File: src/rtl/uart_tx_arbiter.sv
// Round-robin arbiter sharing one 8N1 UART transmitter between N_REQ byte producers.
// Optional watchdog on a stuck frame is enabled by defining UART_ARB_TIMEOUT_EN.
module uart_tx_arbiter #(
    parameter  int N_REQ       = 4,
    parameter  int TIMEOUT_CYC = 200000,
    localparam int GID_W       = $clog2(N_REQ)
) (
    input  logic                 clk,
    input  logic                 areset_n,
    input  logic                 srst,
    input  logic [N_REQ-1:0]     req_valid,
    input  logic [8*N_REQ-1:0]   req_data,
    output logic [N_REQ-1:0]     req_ready,
    output logic [7:0]           tx_data,
    output logic                 tx_en,
    input  logic                 tx_busy,
    input  logic                 tx_done,
    output logic [GID_W-1:0]     grant_id,
    output logic                 active,
    output logic [15:0]          sent_cnt,
    output logic                 timeout_err
);

    localparam int SUM_W = GID_W + 1;

    typedef enum logic {
        ST_IDLE = 1'b0,
        ST_WAIT = 1'b1
    } state_t;

    if (N_REQ < 2 || N_REQ > 8 || TIMEOUT_CYC < 2) begin : g_bad_param
        $error("uart_tx_arbiter: illegal N_REQ or TIMEOUT_CYC");
    end

    state_t             state_q,     state_d;
    logic [GID_W-1:0]   rr_ptr_q,    rr_ptr_d;
    logic [7:0]         tx_data_q,   tx_data_d;
    logic               tx_en_q,     tx_en_d;
    logic [N_REQ-1:0]   req_ready_q, req_ready_d;
    logic [GID_W-1:0]   grant_id_q,  grant_id_d;
    logic               active_q,    active_d;
    logic [15:0]        sent_cnt_q,  sent_cnt_d;

    logic               grant_vld_s;
    logic [GID_W-1:0]   grant_idx_s;
    logic [GID_W-1:0]   grant_nxt_s;
    logic               wd_expired_s;

`ifdef UART_ARB_TIMEOUT_EN
    localparam int            WD_W    = $clog2(TIMEOUT_CYC);
    localparam logic [WD_W-1:0] WD_LAST = WD_W'(TIMEOUT_CYC - 1);

    logic [WD_W-1:0]    wd_cnt_q,      wd_cnt_d;
    logic               timeout_err_q, timeout_err_d;

    // Watchdog: restarts on every grant, counts WAIT cycles, latches a sticky error on expiry.
    always_comb begin
        wd_cnt_d      = wd_cnt_q;
        timeout_err_d = timeout_err_q;
        wd_expired_s  = 1'b0;
        if (state_q == ST_IDLE) begin
            wd_cnt_d = '0;
        end else if (tx_done) begin
            wd_cnt_d = '0;
        end else if (wd_cnt_q == WD_LAST) begin
            wd_expired_s  = 1'b1;
            timeout_err_d = 1'b1;
            wd_cnt_d      = '0;
        end else begin
            wd_cnt_d = wd_cnt_q + {{(WD_W-1){1'b0}}, 1'b1};
        end
    end

    // Watchdog registers.
    always_ff @(posedge clk or negedge areset_n) begin
        if (!areset_n) begin
            wd_cnt_q      <= '0;
            timeout_err_q <= 1'b0;
        end else if (srst) begin
            wd_cnt_q      <= '0;
            timeout_err_q <= 1'b0;
        end else begin
            wd_cnt_q      <= wd_cnt_d;
            timeout_err_q <= timeout_err_d;
        end
    end

    assign timeout_err = timeout_err_q;
`else
    assign wd_expired_s = 1'b0;
    assign timeout_err  = 1'b0;
`endif

    // Round-robin search: first valid requester at or above rr_ptr, wrapping to 0.
    always_comb begin
        logic [SUM_W-1:0] idx;
        grant_vld_s = 1'b0;
        grant_idx_s = '0;
        idx         = '0;
        for (int i = 0; i < N_REQ; i++) begin
            idx = {1'b0, rr_ptr_q} + SUM_W'(i);
            if (idx >= SUM_W'(N_REQ)) begin
                idx = idx - SUM_W'(N_REQ);
            end else begin
                idx = idx;
            end
            if (!grant_vld_s && req_valid[idx[GID_W-1:0]]) begin
                grant_vld_s = 1'b1;
                grant_idx_s = idx[GID_W-1:0];
            end else begin
                grant_vld_s = grant_vld_s;
            end
        end
        if (grant_idx_s == GID_W'(N_REQ - 1)) begin
            grant_nxt_s = '0;
        end else begin
            grant_nxt_s = grant_idx_s + {{(GID_W-1){1'b0}}, 1'b1};
        end
    end

    // Next-state and output logic; tx_en / req_ready default low so they pulse for one cycle.
    always_comb begin
        state_d     = state_q;
        rr_ptr_d    = rr_ptr_q;
        tx_data_d   = tx_data_q;
        tx_en_d     = 1'b0;
        req_ready_d = '0;
        grant_id_d  = grant_id_q;
        active_d    = active_q;
        sent_cnt_d  = sent_cnt_q;
        case (state_q)
            ST_IDLE: begin
                if (grant_vld_s && !tx_busy) begin
                    tx_data_d   = req_data[{grant_idx_s, 3'b000} +: 8];
                    grant_id_d  = grant_idx_s;
                    req_ready_d = {{(N_REQ-1){1'b0}}, 1'b1} << grant_idx_s;
                    tx_en_d     = 1'b1;
                    active_d    = 1'b1;
                    rr_ptr_d    = grant_nxt_s;
                    state_d     = ST_WAIT;
                end else begin
                    state_d = ST_IDLE;
                end
            end
            ST_WAIT: begin
                if (tx_done) begin
                    state_d    = ST_IDLE;
                    active_d   = 1'b0;
                    sent_cnt_d = sent_cnt_q + 16'd1;
                end else if (wd_expired_s) begin
                    state_d  = ST_IDLE;
                    active_d = 1'b0;
                end else begin
                    state_d = ST_WAIT;
                end
            end
            default: begin
                state_d  = ST_IDLE;
                active_d = 1'b0;
            end
        endcase
    end

    // Main state and output registers.
    always_ff @(posedge clk or negedge areset_n) begin
        if (!areset_n) begin
            state_q     <= ST_IDLE;
            rr_ptr_q    <= '0;
            tx_data_q   <= 8'h00;
            tx_en_q     <= 1'b0;
            req_ready_q <= '0;
            grant_id_q  <= '0;
            active_q    <= 1'b0;
            sent_cnt_q  <= 16'd0;
        end else if (srst) begin
            state_q     <= ST_IDLE;
            rr_ptr_q    <= '0;
            tx_data_q   <= 8'h00;
            tx_en_q     <= 1'b0;
            req_ready_q <= '0;
            grant_id_q  <= '0;
            active_q    <= 1'b0;
            sent_cnt_q  <= 16'd0;
        end else begin
            state_q     <= state_d;
            rr_ptr_q    <= rr_ptr_d;
            tx_data_q   <= tx_data_d;
            tx_en_q     <= tx_en_d;
            req_ready_q <= req_ready_d;
            grant_id_q  <= grant_id_d;
            active_q    <= active_d;
            sent_cnt_q  <= sent_cnt_d;
        end
    end

    assign tx_data   = tx_data_q;
    assign tx_en     = tx_en_q;
    assign req_ready = req_ready_q;
    assign grant_id  = grant_id_q;
    assign active    = active_q;
    assign sent_cnt  = sent_cnt_q;

endmodule
File: config.mk
export PLATFORM = ihp-sg13g2
export DESIGN_NAME = uart_tx_arbiter
export DESIGN_NICKNAME = d
export VERILOG_FILES = /design/src/rtl/uart_tx_arbiter.sv
export SDC_FILE = /design/constraint.sdc
export NUM_CORES = 1
export LEC_CHECK = 0
export BUFFER_PORTS_ARGS = -buffer_cell sg13g2_buf_2
export CAP_MARGIN = 20
export CORE_UTILIZATION = 55
export CTS_BUF_LIST = sg13g2_buf_2
export CTS_CLUSTER_SIZE = 5
export DETAILED_ROUTE_END_ITERATION = 10
export PLACE_DENSITY = 0.88
export SYNTH_ARGS = -nofsm -noshare
export SYNTH_HDL_FRONTEND = slang
export SYNTH_SLANG_ARGS = --single-unit
File: constraint.sdc
create_clock -name clk -period 2.3 [get_ports clk]
set_clock_uncertainty 0.2 [all_clocks]
set_input_delay 0.115 -clock clk [delete_from_list [all_inputs] [get_ports clk]]
set_output_delay 0.115 -clock clk [all_outputs]
set_load 0.01 [all_outputs]
File: ihp-sg13g2_excerpts/config.mk
# Some lines of ihp-sg13g2/config.mk
# The design's config.mk overrides what is set with ?=.
export DONT_USE_CELLS += \
sg13g2_lgcp_1 \
sg13g2_sighold \
sg13g2_slgcp_1 \
sg13g2_dfrbp_2
export MIN_ROUTING_LAYER    ?= Metal2
export MAX_ROUTING_LAYER    ?= Metal5
File: ihp-sg13g2_excerpts/tech.lef
# Some lines of ihp-sg13g2/lef/sg13g2_tech.lef
LAYER Metal1
  TYPE ROUTING ;
  DIRECTION HORIZONTAL ;
  PITCH 0.42 ;
  WIDTH 0.16 ;
END Metal1
LAYER Metal2
  TYPE ROUTING ;
  DIRECTION VERTICAL ;
  PITCH 0.48 ;
  WIDTH 0.20 ;
END Metal2
LAYER Metal3
  TYPE ROUTING ;
  DIRECTION HORIZONTAL ;
  PITCH 0.42 ;
  WIDTH 0.20 ;
END Metal3
LAYER Metal4
  TYPE ROUTING ;
  DIRECTION VERTICAL ;
  PITCH 0.48 ;
  WIDTH 0.20 ;
END Metal4
LAYER Metal5
  TYPE ROUTING ;
  DIRECTION HORIZONTAL ;
  PITCH 0.42 ;
  WIDTH 0.20 ;
END Metal5
# Some lines of ihp-sg13g2/lef/sg13g2_stdcell.lef
SITE CoreSite
  CLASS CORE ;
  SIZE 0.48 BY 3.78 ;
END CoreSite
File: ihp-sg13g2_excerpts/setRC.tcl
# Some lines of ihp-sg13g2/setRC.tcl
# Resistance in kohm and capacitance in pF, per um of wire. Final timing uses extracted values instead.
set_layer_rc -layer Metal2 -resistance 2.53519E-03 -capacitance 1.69121E-04
set_layer_rc -layer Metal3 -resistance 1.54329E-03 -capacitance 1.82832E-04
set_layer_rc -layer Metal4 -resistance 6.31424E-04 -capacitance 1.66454E-04
set_layer_rc -layer Metal5 -resistance 6.84051E-04 -capacitance 8.57431E-05
set_wire_rc -signal -resistance 2.07259E-03 -capacitance 1.73072E-04
set_wire_rc -clock -resistance 2.48603E-03 -capacitance 1.44812E-04
File: ihp-sg13g2_excerpts/cells.lib
/* Parts of the Liberty data used for synthesis and timing (excerpt, values as in the source). It
   holds, for a selection of cell families, the type with the most instances after synthesis (run
   1). It also covers part of the worst setup path after layout (run 1). Some of that path's arcs
   have their delay table, with only the index points near the path's slews and loads. Where several
   tables fit an arc's edges, the slowest sets its delay; tables that set no delay on this path are
   left out. Further tables are examples, with their first few index points only. Other cells,
   attributes and tables are omitted. */
/* ihp-sg13g2/lib/sg13g2_stdcell_typ_1p20V_25C.lib */
library (sg13g2_stdcell_typ_1p20V_25C) {
  delay_model : table_lookup;
  capacitive_load_unit (1,pf);
  leakage_power_unit : "1pW";
  time_unit : "1ns";
  voltage_unit : "1V";
  nom_temperature : 25;
  nom_voltage : 1.2;
  operating_conditions (sg13g2_stdcell_typ_1p20V_25C) {
    process : 1;
    temperature : 25;
    voltage : 1.2;
  }
  power_lut_template (POWER_7x7ds1) {
    variable_1 : input_transition_time;
    variable_2 : total_output_net_capacitance;
  }
  lu_table_template (TIMING_DELAY_7x7ds1) {
    variable_1 : input_net_transition;
    variable_2 : total_output_net_capacitance;
  }
  power_lut_template (passive_POWER_7x1ds1) {
    variable_1 : input_transition_time;
  }
  cell (sg13g2_buf_2) {
    area : 9.072;
    pin (X) {
      direction : "output";
      function : "A";
      max_capacitance : 0.6;
      timing () {
        related_pin : "A";
        timing_sense : positive_unate;
        timing_type : combinational;
        cell_fall (TIMING_DELAY_7x7ds1) {
          index_1 ("0.0966, 0.174, 0.3294");
          index_2 ("0.001, 0.0468");
          values ( \
            "0.0973287, 0.160149", \
            "0.121182, 0.185907", \
            "0.154834, 0.224317" \
          );
        }
      }
    }
    pin (A) {
      direction : "input";
      capacitance : 0.00261926;
      rise_capacitance : 0.002663;
      fall_capacitance : 0.00257552;
    }
  }
  cell (sg13g2_dfrbpq_1) {
    area : 48.9888;
    cell_leakage_power : 510.516;
    pin (Q) {
      direction : "output";
      function : "IQ";
      max_capacitance : 0.3;
    }
    pin (CLK) {
      direction : "input";
      capacitance : 0.00276968;
      rise_capacitance : 0.00296935;
      fall_capacitance : 0.00253673;
      internal_power () {
        rise_power (passive_POWER_7x1ds1) {
          index_1 ("0.0186, 0.0966, 0.174");
          values ( \
            "0.0110468, 0.0106605, 0.0106869" \
          );
        }
      }
    }
    pin (D) {
      direction : "input";
      capacitance : 0.00141962;
      rise_capacitance : 0.00140953;
      fall_capacitance : 0.00142972;
    }
    pin (RESET_B) {
      direction : "input";
      capacitance : 0.00508666;
      rise_capacitance : 0.00509659;
      fall_capacitance : 0.00507838;
    }
    ff (IQ,IQN) {
      clear : "RESET_B'";
      clocked_on : "CLK";
      next_state : "D";
    }
  }
  cell (sg13g2_dfrbpq_2) {
    area : 50.8032;
    pin (Q) {
      direction : "output";
      function : "IQ";
      max_capacitance : 0.6;
      timing () {
        related_pin : "CLK";
        timing_sense : non_unate;
        timing_type : rising_edge;
        cell_rise (TIMING_DELAY_7x7ds1) {
          index_1 ("0.0186, 0.0966, 0.174");
          index_2 ("0.001, 0.0468, 0.078");
          values ( \
            "0.167479, 0.239245, 0.282804", \
            "0.205028, 0.276785, 0.320311", \
            "0.230715, 0.302456, 0.345941" \
          );
        }
      }
    }
    pin (CLK) {
      direction : "input";
      capacitance : 0.00277906;
      rise_capacitance : 0.00297907;
      fall_capacitance : 0.00254571;
    }
    pin (D) {
      direction : "input";
      capacitance : 0.00142328;
      rise_capacitance : 0.00141333;
      fall_capacitance : 0.00143324;
    }
    pin (RESET_B) {
      direction : "input";
      capacitance : 0.00513072;
      rise_capacitance : 0.00514108;
      fall_capacitance : 0.00512209;
    }
    ff (IQ,IQN) {
      clear : "RESET_B'";
      clocked_on : "CLK";
      next_state : "D";
    }
  }
  cell (sg13g2_mux2_1) {
    area : 18.144;
    cell_leakage_power : 246.339;
    pin (X) {
      direction : "output";
      function : "(!S*A0)+(S*A1)";
      max_capacitance : 0.3;
      timing () {
        related_pin : "S";
        timing_sense : positive_unate;
        timing_type : combinational;
        when : "(!A0 * A1)";
        cell_fall (TIMING_DELAY_7x7ds1) {
          index_1 ("0.0186, 0.0966");
          index_2 ("0.001, 0.0234, 0.039");
          values ( \
            "0.108231, 0.174103, 0.210186", \
            "0.13872, 0.20482, 0.241274" \
          );
        }
      }
      internal_power () {
        related_pin : "S";
        rise_power (POWER_7x7ds1) {
          index_1 ("0.0186, 0.0966");
          index_2 ("0.001, 0.0234");
          values ( \
            "0.00907677, 0.00945737", \
            "0.00898543, 0.00934673" \
          );
        }
      }
    }
    pin (A0) {
      direction : "input";
      capacitance : 0.00278055;
      rise_capacitance : 0.00282301;
      fall_capacitance : 0.00273808;
    }
    pin (A1) {
      direction : "input";
      capacitance : 0.00288461;
      rise_capacitance : 0.0029269;
      fall_capacitance : 0.00284232;
    }
    pin (S) {
      direction : "input";
      capacitance : 0.00505031;
      rise_capacitance : 0.00509659;
      fall_capacitance : 0.00500403;
    }
  }
  cell (sg13g2_nand2_1) {
    area : 7.2576;
    cell_leakage_power : 81.2456;
    pin (Y) {
      direction : "output";
      function : "!(A*B)";
      max_capacitance : 0.3;
      timing () {
        related_pin : "A";
        timing_sense : negative_unate;
        timing_type : combinational;
        cell_fall (TIMING_DELAY_7x7ds1) {
          index_1 ("0.0186, 0.0966");
          index_2 ("0.001, 0.0234");
          values ( \
            "0.0301493, 0.124142", \
            "0.0529312, 0.165599" \
          );
        }
      }
    }
    pin (A) {
      direction : "input";
      capacitance : 0.00288593;
      rise_capacitance : 0.00292764;
      fall_capacitance : 0.00284422;
    }
    pin (B) {
      direction : "input";
      capacitance : 0.00297812;
      rise_capacitance : 0.00309603;
      fall_capacitance : 0.0028602;
    }
  }
  cell (sg13g2_nor2_1) {
    area : 7.2576;
    cell_leakage_power : 82.9235;
    pin (Y) {
      direction : "output";
      function : "!(A+B)";
      max_capacitance : 0.3;
      timing () {
        related_pin : "B";
        timing_sense : negative_unate;
        timing_type : combinational;
        cell_fall (TIMING_DELAY_7x7ds1) {
          index_1 ("0.0186, 0.0966, 0.174");
          index_2 ("0.001, 0.0234");
          values ( \
            "0.0219387, 0.0737406", \
            "0.0431965, 0.119781", \
            "0.0545436, 0.154157" \
          );
        }
      }
    }
    pin (A) {
      direction : "input";
      capacitance : 0.00304068;
      rise_capacitance : 0.00301218;
      fall_capacitance : 0.00306918;
    }
    pin (B) {
      direction : "input";
      capacitance : 0.00291906;
      rise_capacitance : 0.00299277;
      fall_capacitance : 0.00284534;
    }
  }
  cell (sg13g2_o21ai_1) {
    area : 9.072;
    pin (Y) {
      direction : "output";
      function : "!((A1+A2)*B1)";
      max_capacitance : 0.3;
      timing () {
        related_pin : "A1";
        timing_sense : negative_unate;
        timing_type : combinational;
        cell_rise (TIMING_DELAY_7x7ds1) {
          index_1 ("0.0186, 0.0966");
          index_2 ("0.001, 0.0234, 0.039");
          values ( \
            "0.0668415, 0.223627, 0.330984", \
            "0.0953483, 0.256032, 0.363672" \
          );
        }
      }
    }
    pin (A1) {
      direction : "input";
      capacitance : 0.00337155;
      rise_capacitance : 0.00346418;
      fall_capacitance : 0.00327892;
    }
    pin (A2) {
      direction : "input";
      capacitance : 0.0033406;
      rise_capacitance : 0.00352754;
      fall_capacitance : 0.00315366;
    }
    pin (B1) {
      direction : "input";
      capacitance : 0.00320963;
      rise_capacitance : 0.00329962;
      fall_capacitance : 0.00311964;
    }
  }
}
The excerpt's cells in the synthesized netlist (run 1):

Cells by type
* dfrbpq_1: count 35, area of all instances 1714.6 sq um
* nand2_1: count 26, area of all instances 188.7 sq um
* nor2_1: count 20, area of all instances 145.2 sq um
* mux2_1: count 16, area of all instances 290.3 sq um
* o21ai_1: count 4, area of all instances 36.3 sq um
* buf_2: count 2, area of all instances 18.1 sq um
* types not in the excerpt (21): count 75, area of all instances 807.1 sq um
* total: count 178, area of all instances 3200.3 sq um

Cell delays on the worst setup path of the routed design (run 1):

Extracted parasitics: loads include the wires, and delays are computed at the effective capacitance, not at the whole load.

* kind: register to register
* launch clock arrival: 0.2409 ns

Arc by arc
* dfrbpq_2: pins CLK to Q, edge in and out rise to rise, input wire delay 0.0000 ns, input transition 0.0576 ns, output load 0.0327 pF, cell delay 0.2356 ns, output arrival 0.4766 ns
* nor2_1: pins B to Y, edge in and out rise to fall, input wire delay 0.0004 ns, input transition 0.0770 ns, output load 0.0127 pF, cell delay 0.0746 ns, output arrival 0.5516 ns
* o21ai_1: pins A1 to Y, edge in and out fall to rise, input wire delay 0.0001 ns, input transition 0.0575 ns, output load 0.0062 pF, cell delay 0.1182 ns, output arrival 0.6699 ns
* nand3_1: pins A to Y, edge in and out rise to fall, input wire delay 0.0001 ns, input transition 0.0970 ns, output load 0.0143 pF, cell delay 0.1574 ns, output arrival 0.8274 ns
* buf_2: pins A to X, edge in and out fall to fall, input wire delay 0.0002 ns, input transition 0.1442 ns, output load 0.0169 pF, cell delay 0.1342 ns, output arrival 0.9618 ns
* buf_4: pins A to X, edge in and out fall to fall, input wire delay 0.0001 ns, input transition 0.0413 ns, output load 0.0384 pF, cell delay 0.0992 ns, output arrival 1.0610 ns
* mux2_1: pins S to X, edge in and out fall to fall, input wire delay 0.0003 ns, input transition 0.0432 ns, output load 0.0046 pF, cell delay 0.1283 ns, output arrival 1.1896 ns
* dlygate4sd3_1: pins A to X, edge in and out fall to fall, input wire delay 0.0000 ns, input transition 0.0387 ns, output load 0.0056 pF, cell delay 0.3862 ns, output arrival 1.5758 ns
* nand2_1: pins B to Y, edge in and out fall to rise, input wire delay 0.0000 ns, input transition 0.0441 ns, output load 0.0063 pF, cell delay 0.0512 ns, output arrival 1.6270 ns
* nand2_1: pins A to Y, edge in and out rise to fall, input wire delay 0.0001 ns, input transition 0.0448 ns, output load 0.0080 pF, cell delay 0.0692 ns, output arrival 1.6964 ns
* dlygate4sd3_1: pins A to X, edge in and out fall to fall, input wire delay 0.0001 ns, input transition 0.0611 ns, output load 0.0073 pF, cell delay 0.4044 ns, output arrival 2.1009 ns

* data arrival time: 2.1010 ns
* data required time: 2.2214 ns
* path slack: 0.1204 ns

==> summary.txt, run 1 <==
Run status
  – Status: finished, final reports clean

Clock tree
  – Clk slew on worst S/H paths: 0.06 ns
  – CTS tree: built
  – CTS HTree Levels: 3
  – CTS Buffer Depth: 2
  – # clock sinks: 35
  – TritonCTS buffer count: 9
  – Root Driver: buf_2
  – Worst-Skew Late Latency: 0.24 ns

Pwr
  – Maximum vdd drop: 4.133 mV
  – Post-route total power: 0.001307 W
  – Pwr/cell area: 285.7 nW/um^2
  – Leakage: 95.98 nW

Logic synthesis
  – Simple-Gate Fraction of Synth Area: 20.41%
  – Post-synthesis xor/xnor area fraction: 7.710%
  – YS warnings: 1
  – Synth area leader: dfrbpq_1
  – Post-Synthesis Net Count: 219
  – Largest family of logic cells by synthesized area: simple AND/OR/NAND/NOR gates
  – Register area share after synthesis: 53.58%
  – Area share of the largest cell type after synthesis: 53.58%
  – Predominant post-synthesis flop cell: dfrbpq_1
  – Mapped cell area: 3201 um^2
  – Mean Syn Cell Area: 17.98 um^2
  – Fraction of synthesized area in multiplexers: 9.071%
  – Syn Inst Count: 178
  – Compound-Gate Fraction of Synth Area: 6.397%
  – Synthesis-stage register bit count: 35
  – Unique masters post-synth: 27
  – Main area contributors after synthesis: dfrbpq_1 (54%), mux2_1 (9.1%), nand2_1 (5.9%)

STA
  – Peak Freq: 0.4588 GHz
  – Max-fanout violation count: 0
  – Min Tclk post-route: 2.180 ns
  – Final slew viol count: 0
  – Relative slew slack: 84.54%
  – Worst-margin pin slew: 0.3877 ns
  – Hold Slack: 0.06429 ns
  – Final hold vios: 0
  – Setup TNS: 0 ns
  – Period utilization: 94.77%
  – Setup Viol. Count Final: 0

Final layout
  – Fraction of layout instances using a drive strength above 1: 28.76%
  – Commonest cells after routing, fill and taps aside: buf_2 (82), dfrbpq_1 (34), dlygate4sd3_1 (33)
  – FILL cells: 187
  – Area Growth Syn to Fin: 42.91%
  – Final Util: 83.98%
  – Post-route cell area: 4574 um^2
  – Antenna Cells: 0
  – Most common cell after layout, fill and taps aside: buf_2
  – NumNets Final: 344

Drt
  – Initial DRC count: 111
  – Via count: 1772
  – DR WL/cell: 26.42 um
  – Via density: 5.791
  – WL final: 8083 um
  – Post-route ant nets: 0
  – Drt drc: 0
  – First-pass DRT Iterations: 6

Place
  – Detailed placer's ending HPWL: 5326 um
  – I/O Buffers: 72
  – Gpl congestion: 0.5514
  – Dpl cell area: 3886 um^2

Critical path
  – Crit. End Element: register
  – Critical path type: register to register
  – CP Launch Type: register
  – Max FO, Critical Path: 7
  – FF-to-FF End: tx_data[7]
  – Worst EP required: 2.22 ns
  – Reg-to-reg setup timing slack: 0.12 ns
  – Cells on worst reg2reg path: 10
  – Critical Path AT: 2.10 ns
  – Reg-to-reg startpoint: rr_ptr_q[1]

Floorplanning
  – Initial Util: 58.76%
  – Die Span Y: 111.3 um
  – Core area: 5447 um^2
  – Ports: 74
  – Die Wd: 111.3 um
  – Die ar.: 12380 um^2
  – Row cnt: 19
  – Tap Cells: 0

Hold path
  – Min-delay src: req_valid[2]
  – Worst hold path type: input pin to register
  – WHS Path Cells: 5
  – Endpoint, Worst Hold: grant_id[1]

GRT
  – Largest net degree at the start of global routing: 9
  – Grt total ovfl: 0
  – First-pass GRT wire length: 12080 um
  – Vias in the first global route: 1743
  – Initial antenna violation count: 0
  – Tot GR Track Use: 9.009%

Flow run
  – Max Cap Violations: 0
metal layers:
| metal | share of wire (%) | track usage, % | wire length, um |
|---|---|---|---|
| Metal2 | 57 | 25.71 | 4602 |
| Metal5 | 0 | 0 | 0 |
| Metal4 | 7.1 | 0.3112 | 576 |
| Metal3 | 36 | 11.86 | 2903 |
final cells by class:
cell class                 instances  area, um^2  area share, %
clock inverter                     5       27.22         0.5950
inverter                           4       21.77         0.4760
sequential                        35        1716          37.52
clock buffer                       9       81.65          1.785
tie                                1       7.258         0.1587
multi-input combinational        130        1395          30.50
timing repair buffer             122        1325          28.96
flip-flops by register name, summed over array words and instances (netlist names):
name	cells
state_q	1
req_ready	4
active	1
grant_id	2
sent_cnt	16
tx_en	1
rr_ptr_q	2
tx_data	8
worst max-delay path by stage:
stage                           start            to  slack, ns
after floorplan           sent_cnt[0]  sent_cnt[15]       0.84
after global placement    rr_ptr_q[1]  req_ready[3]       0.70
after detailed placement  rr_ptr_q[1]    tx_data[4]       0.68
after CTS                 rr_ptr_q[1]    tx_data[7]       0.03
after global routing      rr_ptr_q[1]    tx_data[0]      -0.02
final                     rr_ptr_q[1]    tx_data[7]       0.12
cells in the mapped netlist (4+ instances only):
cell,instances
nor2_1,20
inv_1,4
nand2_1,26
and2_1,6
xor2_1,12
mux2_1,16
a22oi_1,8
dfrbpq_1,35
xnor2_1,5
o21ai_1,4
nand2b_1,4
a21oi_1,6
nand3_1,6
buf_1,6
worst max-delay path, stage by stage, from the launching register on:
cell           delay [ns]
dfrbpq_2             0.24
nor2_1               0.07
o21ai_1              0.12
nand3_1              0.16
buf_2                0.13
buf_4                0.10
mux2_1               0.13
dlygate4sd3_1        0.39
nand2_1              0.05
nand2_1              0.07
dlygate4sd3_1        0.40
power breakdown:
| part | total [W] | switching [W] | internal, W |
|---|---|---|---|
| Clock | 0.000218 | 0.000135 | 0.0000833 |
| Sequential | 0.000868 | 0.0000132 | 0.000854 |
| Combinational | 0.000221 | 0.0000878 | 0.000133 |
timing repair:
action                                 4_1_cts  5_1_grt
setup endpoints to repair                    0        8
hold buffers                                33        0
resized for setup                            0        4
setup buffers                                0        5
endpoints found under the hold margin       21        0
metrics by stage:
stage | std cells | setup slack, ns
floorplan | 178 | 0.8385
global placement | 255 | 0.6962
detailed placement | 255 | 0.6801
CTS | 302 | 0.03144
global route | 306 | -0.02033
finish | 306 | 0.1204
kinds of logic (layout without fill, tap and decap cells):
logic type | after synthesis | after routing
DFF | 35 | 35
muxes | 16 | 16
and+or+nand+nor | 77 | 77
other | 1 | 1
xor gates and xnor gates | 17 | 17
AOI/OAI and AO/OA | 20 | 20
buffers and inverters | 12 | 140
Note: power is estimated with default switching activity, not from simulation.
==> run 2: changes to the inputs <==
- CORE_MARGIN: default -> 18
==> run 2 against run 1 <==
First-iteration DRC count up 36%. Design area shrank 0.52%. Sequential share of layout area increased by 0.15 points. Highest routed layer is now Metal5. Sequential power hardly changed. Critical endpoint is now tx_data[2]. Largest power group unchanged. Non-clock buffer count decreased by 2. Worst setup slack worse by 0.045 ns. Total power is 0.34% higher. Maximum frequency down 2.0%.
==> summary.txt, run 2 (synthesis results as in run 1) <==
Drt
  – DR WL/cell: 27.61 um (was 26.42 um)
  – First-pass DRT Iterations: 4 (was 6)
  – Post-route ant nets: 0 (unchanged)
  – Initial DRC count: 151 (was 111)
  – Via count: 1823 (was 1772)
  – Via density: 5.997 (was 5.791)
  – Drt drc: 0 (unchanged)
  – WL final: 8393 um (was 8083 um)

Place
  – I/O Buffers: 72 (unchanged)
  – Detailed placer's ending HPWL: 5126 um (was 5326 um)
  – Gpl congestion: 0.5727 (was 0.5514)
  – Dpl cell area: 3886 um^2 (unchanged)

STA
  – Period utilization: 96.72% (was 94.77%)
  – Peak Freq: 0.4495 GHz (was 0.4588 GHz)
  – Final slew viol count: 0 (unchanged)
  – Min Tclk post-route: 2.224 ns (was 2.180 ns)
  – Setup Viol. Count Final: 0 (unchanged)
  – Final hold vios: 0 (unchanged)
  – Setup TNS: 0 ns (unchanged)
  – Hold Slack: 0.09585 ns (was 0.06429 ns)
  – Max-fanout violation count: 0 (unchanged)
  – Worst-margin pin slew: 0.4061 ns (was 0.3877 ns)
  – Relative slew slack: 83.80% (was 84.54%)

Final layout
  – Most common cell after layout, fill and taps aside: buf_2 (unchanged)
  – Final Util: 83.54% (was 83.98%)
  – Area Growth Syn to Fin: 42.18% (was 42.91%)
  – Post-route cell area: 4551 um^2 (was 4574 um^2)
  – Antenna Cells: 0 (unchanged)
  – Multi-input logic area: 1395 um^2 (unchanged)
  – Fraction of layout instances using a drive strength above 1: 28.29% (was 28.76%)
  – NumNets Final: 342 (was 344)
  – FILL cells: 192 (was 187)
  – Max reg flops: 16 (unchanged)
  – Sequential cell area: 1715 um^2 (was 1716 um^2)
  – Commonest cells after routing, fill and taps aside: buf_2 (82), dfrbpq_1 (35), dlygate4sd3_1 (33) (was buf_2 (82), dfrbpq_1 (34), dlygate4sd3_1 (33))

Floorplanning
  – Ports: 74 (unchanged)
  – Initial Util: 58.76% (unchanged)
  – Die ar.: 12610 um^2 (was 12380 um^2)
  – Die Span Y: 112.3 um (was 111.3 um)
  – Tap Cells: 0 (unchanged)
  – Row cnt: 19 (unchanged)
  – Die Wd: 112.3 um (was 111.3 um)
  – Core area: 5447 um^2 (unchanged)

GRT
  – Tot GR Track Use: 9.138% (was 9.009%)
  – First-pass GRT wire length: 12430 um (was 12080 um)
  – Largest net degree at the start of global routing: 9 (unchanged)
  – Vias in the first global route: 1790 (was 1743)
  – Grt total ovfl: 0 (unchanged)
  – Initial antenna violation count: 0 (unchanged)

Clock tree
  – Root Driver: buf_2 (unchanged)
  – TritonCTS buffer count: 9 (unchanged)
  – # clock sinks: 35 (unchanged)
  – CTS Buffer Depth: 2 (unchanged)
  – Worst-Skew Late Latency: 0.24 ns (about the same)
  – CTS tree: built (unchanged)
  – CTS HTree Levels: 3 (unchanged)
  – Clk slew on worst S/H paths: 0.07 ns (was 0.06 ns)

Pwr
  – Pwr/cell area: 288.2 nW/um^2 (was 285.7 nW/um^2)
  – Maximum vdd drop: 1.539 mV (was 4.133 mV)
  – Internal power: 0.001067 W (was 0.001071 W)
  – Clock network fraction of design power: 17.2% (was 16.7%)
  – Comb pwr share: 16.7% (was 16.9%)
  – Sw Share: 18.65% (was 18.05%)
  – Sequential power share: 66.0% (was 66.4%)
  – Leakage: 95.07 nW (was 95.98 nW)
  – P_sw: 0.0002446 W (was 0.0002358 W)

Hold path
  – WHS Path Cells: 4 (was 5)
  – Worst hold path type: input pin to register (unchanged)

Critical path
  – Critical Path AT: 2.14 ns (was 2.10 ns)
  – Max FO, Critical Path: 8 (was 7)
  – Crit. End Element: register (unchanged)
  – Worst EP required: 2.22 ns (about the same)
  – Cells on worst reg2reg path: 9 (was 10)
  – CP Launch Type: register (unchanged)
  – Critical path type: register to register (unchanged)

Run status
  – Status: finished, final reports clean (unchanged)

Flow run
  – Max Cap Violations: 0 (unchanged)
[run 2: layer usage]
| layer | up-vias | global-route usage (%) | routed length (um) |
|---|---|---|---|
| Metal3 | 113 | 12.47 | 3136 |
| Metal5 | - | 0 | 1 |
| Metal2 | 836 | 25.11 | 4471 |
| Metal4 | 2 | 0.6899 | 784 |
| Metal1 | 872 | - | - |
[run 2: cell type report]
type	instances	area share [%]
clock inverter	5	0.5981
multi-input combinational	130	30.66
clock buffer	9	1.794
timing repair buffer	120	28.63
sequential	35	37.68
inverter	4	0.4785
tie	1	0.1595
[run 2: what timing repair did]
action,4_1_cts,5_1_grt
gates resized for setup,0,1
setup buffers,0,2
endpoints found under the hold margin,19,0
hold buffers,33,0
setup endpoints to repair,0,6
[run 2: stage by stage]
step | instances | power [W] | worst slack (ns)
after detailed placement | 255 | 0.001027 | 0.7019
final | 304 | 0.001311 | 0.07553
after floorplan | 178 | 0.0009622 | 0.8385
after global placement | 255 | 0.001024 | 0.7255
after CTS | 302 | 0.001292 | 0.03336
after global routing | 304 | 0.001354 | -0.00002176
[run 2: power groups by stage]
stage	clock network [W]	logic, W	registers [W]
after global placement	0	0.000145	0.000878
after CTS	0.000224	0.000203	0.000865
final	0.000226	0.000219	0.000866
after global routing	0.000255	0.000232	0.000867
after detailed placement	0	0.000148	0.000879
after floorplan	0	0.0000805	0.000882
[run 2: path summary, 6_finish.rpt]
kind	endpoint	startpoint	slack [ns]
worst min-delay path	grant_id[1]	req_valid[0]	0.1
min in group asynchronous	grant_id[0]	areset_n	0.24
worst min register to register	grant_id[0]	grant_id[0]	0.12
worst max-delay path	tx_data[2]	rr_ptr_q[1]	0.08
worst max register to register	tx_data[2]	rr_ptr_q[1]	0.08
max in group asynchronous	sent_cnt[15]	areset_n	1.15
[run 2: critical path: stages (launching register included)]
cell and delay (ns):
dfrbpq_1 0.27, nand2b_1 0.12, a21o_1 0.12, nand3_1 0.14
buf_1 0.22, mux2_1 0.17, dlygate4sd3_1 0.38, nand2_1 0.04
nand2_1 0.06, dlygate4sd3_1 0.39
==> run 3: changes to the inputs <==
- ABC_AREA: default -> 1
- CORE_MARGIN: 18 -> default
- PLACE_DENSITY: 0.88 -> default
- PLACE_DENSITY_LB_ADDON: default -> 0.25
==> run 3 against run 2 <==
Synthesized area rose by 13%. Final cell count rose by 28%. Non-clock buffer count fell by 3. Combinational power rose to 3.7 times the previous value. Flip-flop and latch count unchanged. Sequential share of layout area fell by 2.4 points. Critical endpoint is now tx_data[1]. Highest routed layer is now Metal4.
==> summary.txt, run 3 <==
Drt
  – Drt drc: 0 (unchanged)
  – Metal2 wire length: 4734 um (was 4471 um)
  – Post-route ant nets: 0 (unchanged)
  – WL final: 8333 um (was 8393 um)
  – First-pass DRT Iterations: 4 (unchanged)
  – Initial DRC count: 119 (was 151)
  – DR WL Metal3: 3274 um (was 3136 um)
  – DR WL/cell: 21.42 um (was 27.61 um)
  – DR WL Metal4: 323 um (was 784 um)
  – Via density: 5.321 (was 5.997)
  – Via count: 2070 (was 1823)

STA
  – Min Tclk post-route: 2.103 ns (was 2.224 ns)
  – Relative slew slack: 90.51% (was 83.80%)
  – Peak Freq: 0.4754 GHz (was 0.4495 GHz)
  – Period utilization: 91.45% (was 96.72%)
  – Post-route setup slack: 0.1967 ns (was 0.07553 ns)
  – Setup TNS: 0 ns (unchanged)
  – Final slew viol count: 0 (unchanged)
  – Worst-margin pin slew: 0.2381 ns (was 0.4061 ns)
  – Final hold vios: 0 (unchanged)
  – Max-fanout violation count: 0 (unchanged)
  – Setup Viol. Count Final: 0 (unchanged)
  – RSZ-0062 raised after global routing: false

Critical path
  – Crit. End Element: register (unchanged)
  – WP buf/inv: 5 (was 3)
  – Worst EP required: 2.23 ns (was 2.22 ns)
  – Critical path's largest stage delay: 0.40 ns (was 0.39 ns)
  – Crit path cell chain: buf_2 > o21ai_1 > buf_2 > nor2_2 > inv_2 > nor2_2 > nand2_1 > nand3_1 > nand2_2 > buf_2 > nor2_2 > a21oi_1 > dlygate4sd3_1 > nand2_1 > nand2_1 > nand2_1 (was nand2b_1 > a21o_1 > nand3_1 > buf_1 > mux2_1 > dlygate4sd3_1 > nand2_1 > nand2_1 > dlygate4sd3_1)
  – Critical Path Most Common Cell: nand2_1
  – Critical Path AT: 2.04 ns (was 2.14 ns)
  – Top delay family on crit path: buffers and inverters (unchanged)
  – Slowest-stage cell, CP: dlygate4sd3_1 (unchanged)
  – CP Launch Type: register (unchanged)
  – Max FO, Critical Path: 7 (was 8)
  – Critical path type: register to register (unchanged)

Run status
  – Status: finished, final reports clean (unchanged)

Logic synthesis
  – Register area share after synthesis: 47.39% (was 53.58%)
  – Synth area leader: dfrbpq_1 (unchanged)
  – Mapped cell area: 3618 um^2 (was 3201 um^2)
  – Predominant post-synthesis flop cell: dfrbpq_1 (unchanged)
  – Syn Inst Count: 264 (was 178)
  – Area share of the largest cell type after synthesis: 47.39% (was 53.58%)
  – Synthesis-stage register bit count: 35 (unchanged)
  – Mean Syn Cell Area: 13.70 um^2 (was 17.98 um^2)
  – Post-Synthesis Net Count: 305 (was 219)
  – Post-synth top cells: nand2_1 (55), dfrbpq_1 (35), nor2_1 (34), inv_1 (33), nor3_1 (22) (was dfrbpq_1 (35), nand2_1 (26), nor2_1 (20), mux2_1 (16), xor2_1 (12))
  – Unique masters post-synth: 23 (was 27)
  – YS warnings: 1 (unchanged)
  – Most common cell in the netlist: nand2_1 (was dfrbpq_1)
  – Main area contributors after synthesis: dfrbpq_1 (47%), nand2_1 (11%), nor2_1 (6.8%) (was dfrbpq_1 (54%), mux2_1 (9.1%), nand2_1 (5.9%))

Pwr
  – Leakage: 129.1 nW (was 95.07 nW)
  – Maximum vdd drop: 3.296 mV (was 1.539 mV)
  – Pwr/cell area: 414.3 nW/um^2 (was 288.2 nW/um^2)
  – Post-route total power: 0.002014 W (was 0.001311 W)

Final layout
  – Area Growth Syn to Fin: 34.35% (was 42.18%)
  – Max reg flops: 16 (unchanged)
  – Antenna Cells: 0 (unchanged)
  – NumNets Final: 427 (was 342)
  – Fraction of layout instances using a drive strength above 1: 27.25% (was 28.29%)
  – Most common cell after layout, fill and taps aside: buf_2 (unchanged)
  – Commonest cells after routing, fill and taps aside: buf_2 (84), nand2_1 (55), inv_1 (38) (was buf_2 (82), dfrbpq_1 (35), dlygate4sd3_1 (33))
  – Final Util: 75.94% (was 83.54%)

Clock tree
  – CTS HTree Levels: 3 (unchanged)
  – Clk slew on worst S/H paths: 0.07 ns (about the same)
  – CTS tree: built (unchanged)
  – Root Driver: buf_2 (unchanged)
  – Worst-Skew Late Latency: 0.24 ns (about the same)
  – TritonCTS buffer count: 9 (unchanged)
  – # clock sinks: 35 (unchanged)
  – CTS Buffer Depth: 2 (unchanged)

Flow run
  – Max Cap Violations: 0 (unchanged)

Floorplanning
  – Ports: 74 (unchanged)
  – Tap Cells: 0 (unchanged)
  – Die Wd: 116.1 um (was 112.3 um)
  – Initial Util: 56.52% (was 58.76%)
  – Die Span Y: 116.1 um (was 112.3 um)
  – Die ar.: 13480 um^2 (was 12610 um^2)
  – Core area: 6401 um^2 (was 5447 um^2)
  – Row cnt: 21 (was 19)

GRT
  – Tot GR Track Use: 8.622% (was 9.138%)
  – First-pass GRT wire length: 12940 um (was 12430 um)
  – Largest net degree at the start of global routing: 9 (unchanged)
  – Initial antenna violation count: 0 (unchanged)
  – Grt total ovfl: 0 (unchanged)
  – Vias in the first global route: 2057 (was 1790)

Place
  – Place WS: 0.2726 ns (was 0.7019 ns)
  – Detailed placer's ending HPWL: 6178 um (was 5126 um)
  – I/O Buffers: 72 (unchanged)
  – Gpl congestion: 0.5447 (was 0.5727)

Hold path
  – Worst hold path type: input pin to register (unchanged)
-- run 3: changes by cell type after synthesis, moves of 8 or more --
| cell | previous run | this run |
|---|---|---|
| a21oi_1 | 6 | 15 |
| a22oi_1 | 8 | 0 |
| inv_1 | 4 | 33 |
| mux2_1 | 16 | 0 |
| nand2_1 | 26 | 55 |
| nor2_1 | 20 | 34 |
| nor2b_1 | 3 | 21 |
| nor3_1 | 2 | 22 |
| xor2_1 | 12 | 1 |
-- run 3: kinds of logic (layout without fill, tap and decap cells) --
kind of cell	Yosys count	count (layout)	synth area share (%)
simple gates	162	162	37.96
buf+inv	41	166	7.874
flops	35	35	47.39
compound gates	23	23	5.767
xor+xnor	2	2	0.8024
other cells	1	1	0.2006
-- run 3: per-stage QoR --
step	std cells	hold slack, ns	instance area (um^2)
final	389	0.009543	4861
after global routing	389	0.0005894	4861
after CTS	382	0.004269	4792
after detailed placement	343	0.08576	4275
after global placement	343	0.08353	4275
after floorplan	264	-0.02628	3618
-- run 3: final cells by class --
| cell class | count | area, um^2 |
|---|---|---|
| tie cells | 1 | 7.258 |
| clock inverters | 5 | 27.22 |
| multi-input cells | 187 | 1615 |
| clock buffers | 9 | 81.65 |
| inverters | 35 | 194.1 |
| flip-flops and latches | 35 | 1716 |
| repair buffers | 117 | 1219 |
| fillers | 289 | 1540 |
-- run 3: what timing repair did --
item,CTS,global route
hold buffers,25,0
endpoints found under the hold margin,21,0
endpoints found under the setup margin,0,2
resized for setup,0,4
setup buffers,0,7
-- run 3: path summary, 6_finish.rpt --
check	cells past startpoint	endpoint	slack, ns	startpoint
worst max register to register	16	tx_data[1]	0.20	rr_ptr_q[0]
min in group asynchronous	2	sent_cnt[13]	0.27	areset_n
worst min-delay path	6	tx_data[4]	0.01	req_data[20]
worst min register to register	2	grant_id[0]	0.11	grant_id[0]
max in group asynchronous	4	sent_cnt[4]	1.09	areset_n
worst max-delay path	16	tx_data[1]	0.20	rr_ptr_q[0]
-- run 3: worst register-to-register path: cells and delay by family (launching register included) --
kind | cells | stage delay (ns)
AOI/OAI and AO/OA | 2 | 0.18
buffers and inverters | 5 | 0.81
DFF | 1 | 0.23
and+or+nand+nor | 9 | 0.57
-- run 3: where the power goes --
group	switching [W]	internal, W
clock network	0.000138	0.0000834
logic	0.000468	0.000341
registers	0.0000376	0.000945
-- run 3: routing by layer --
| layer | vias to the layer above | part of all wire (%) | GRT usage, % |
|---|---|---|---|
| Metal1 | 1097 | - | - |
| Metal2 | 919 | 57 | 24.83 |
| Metal3 | 54 | 39 | 11.50 |
| Metal4 | 0 | 3.9 | 0 |
| Metal5 | - | 0 | 0 |
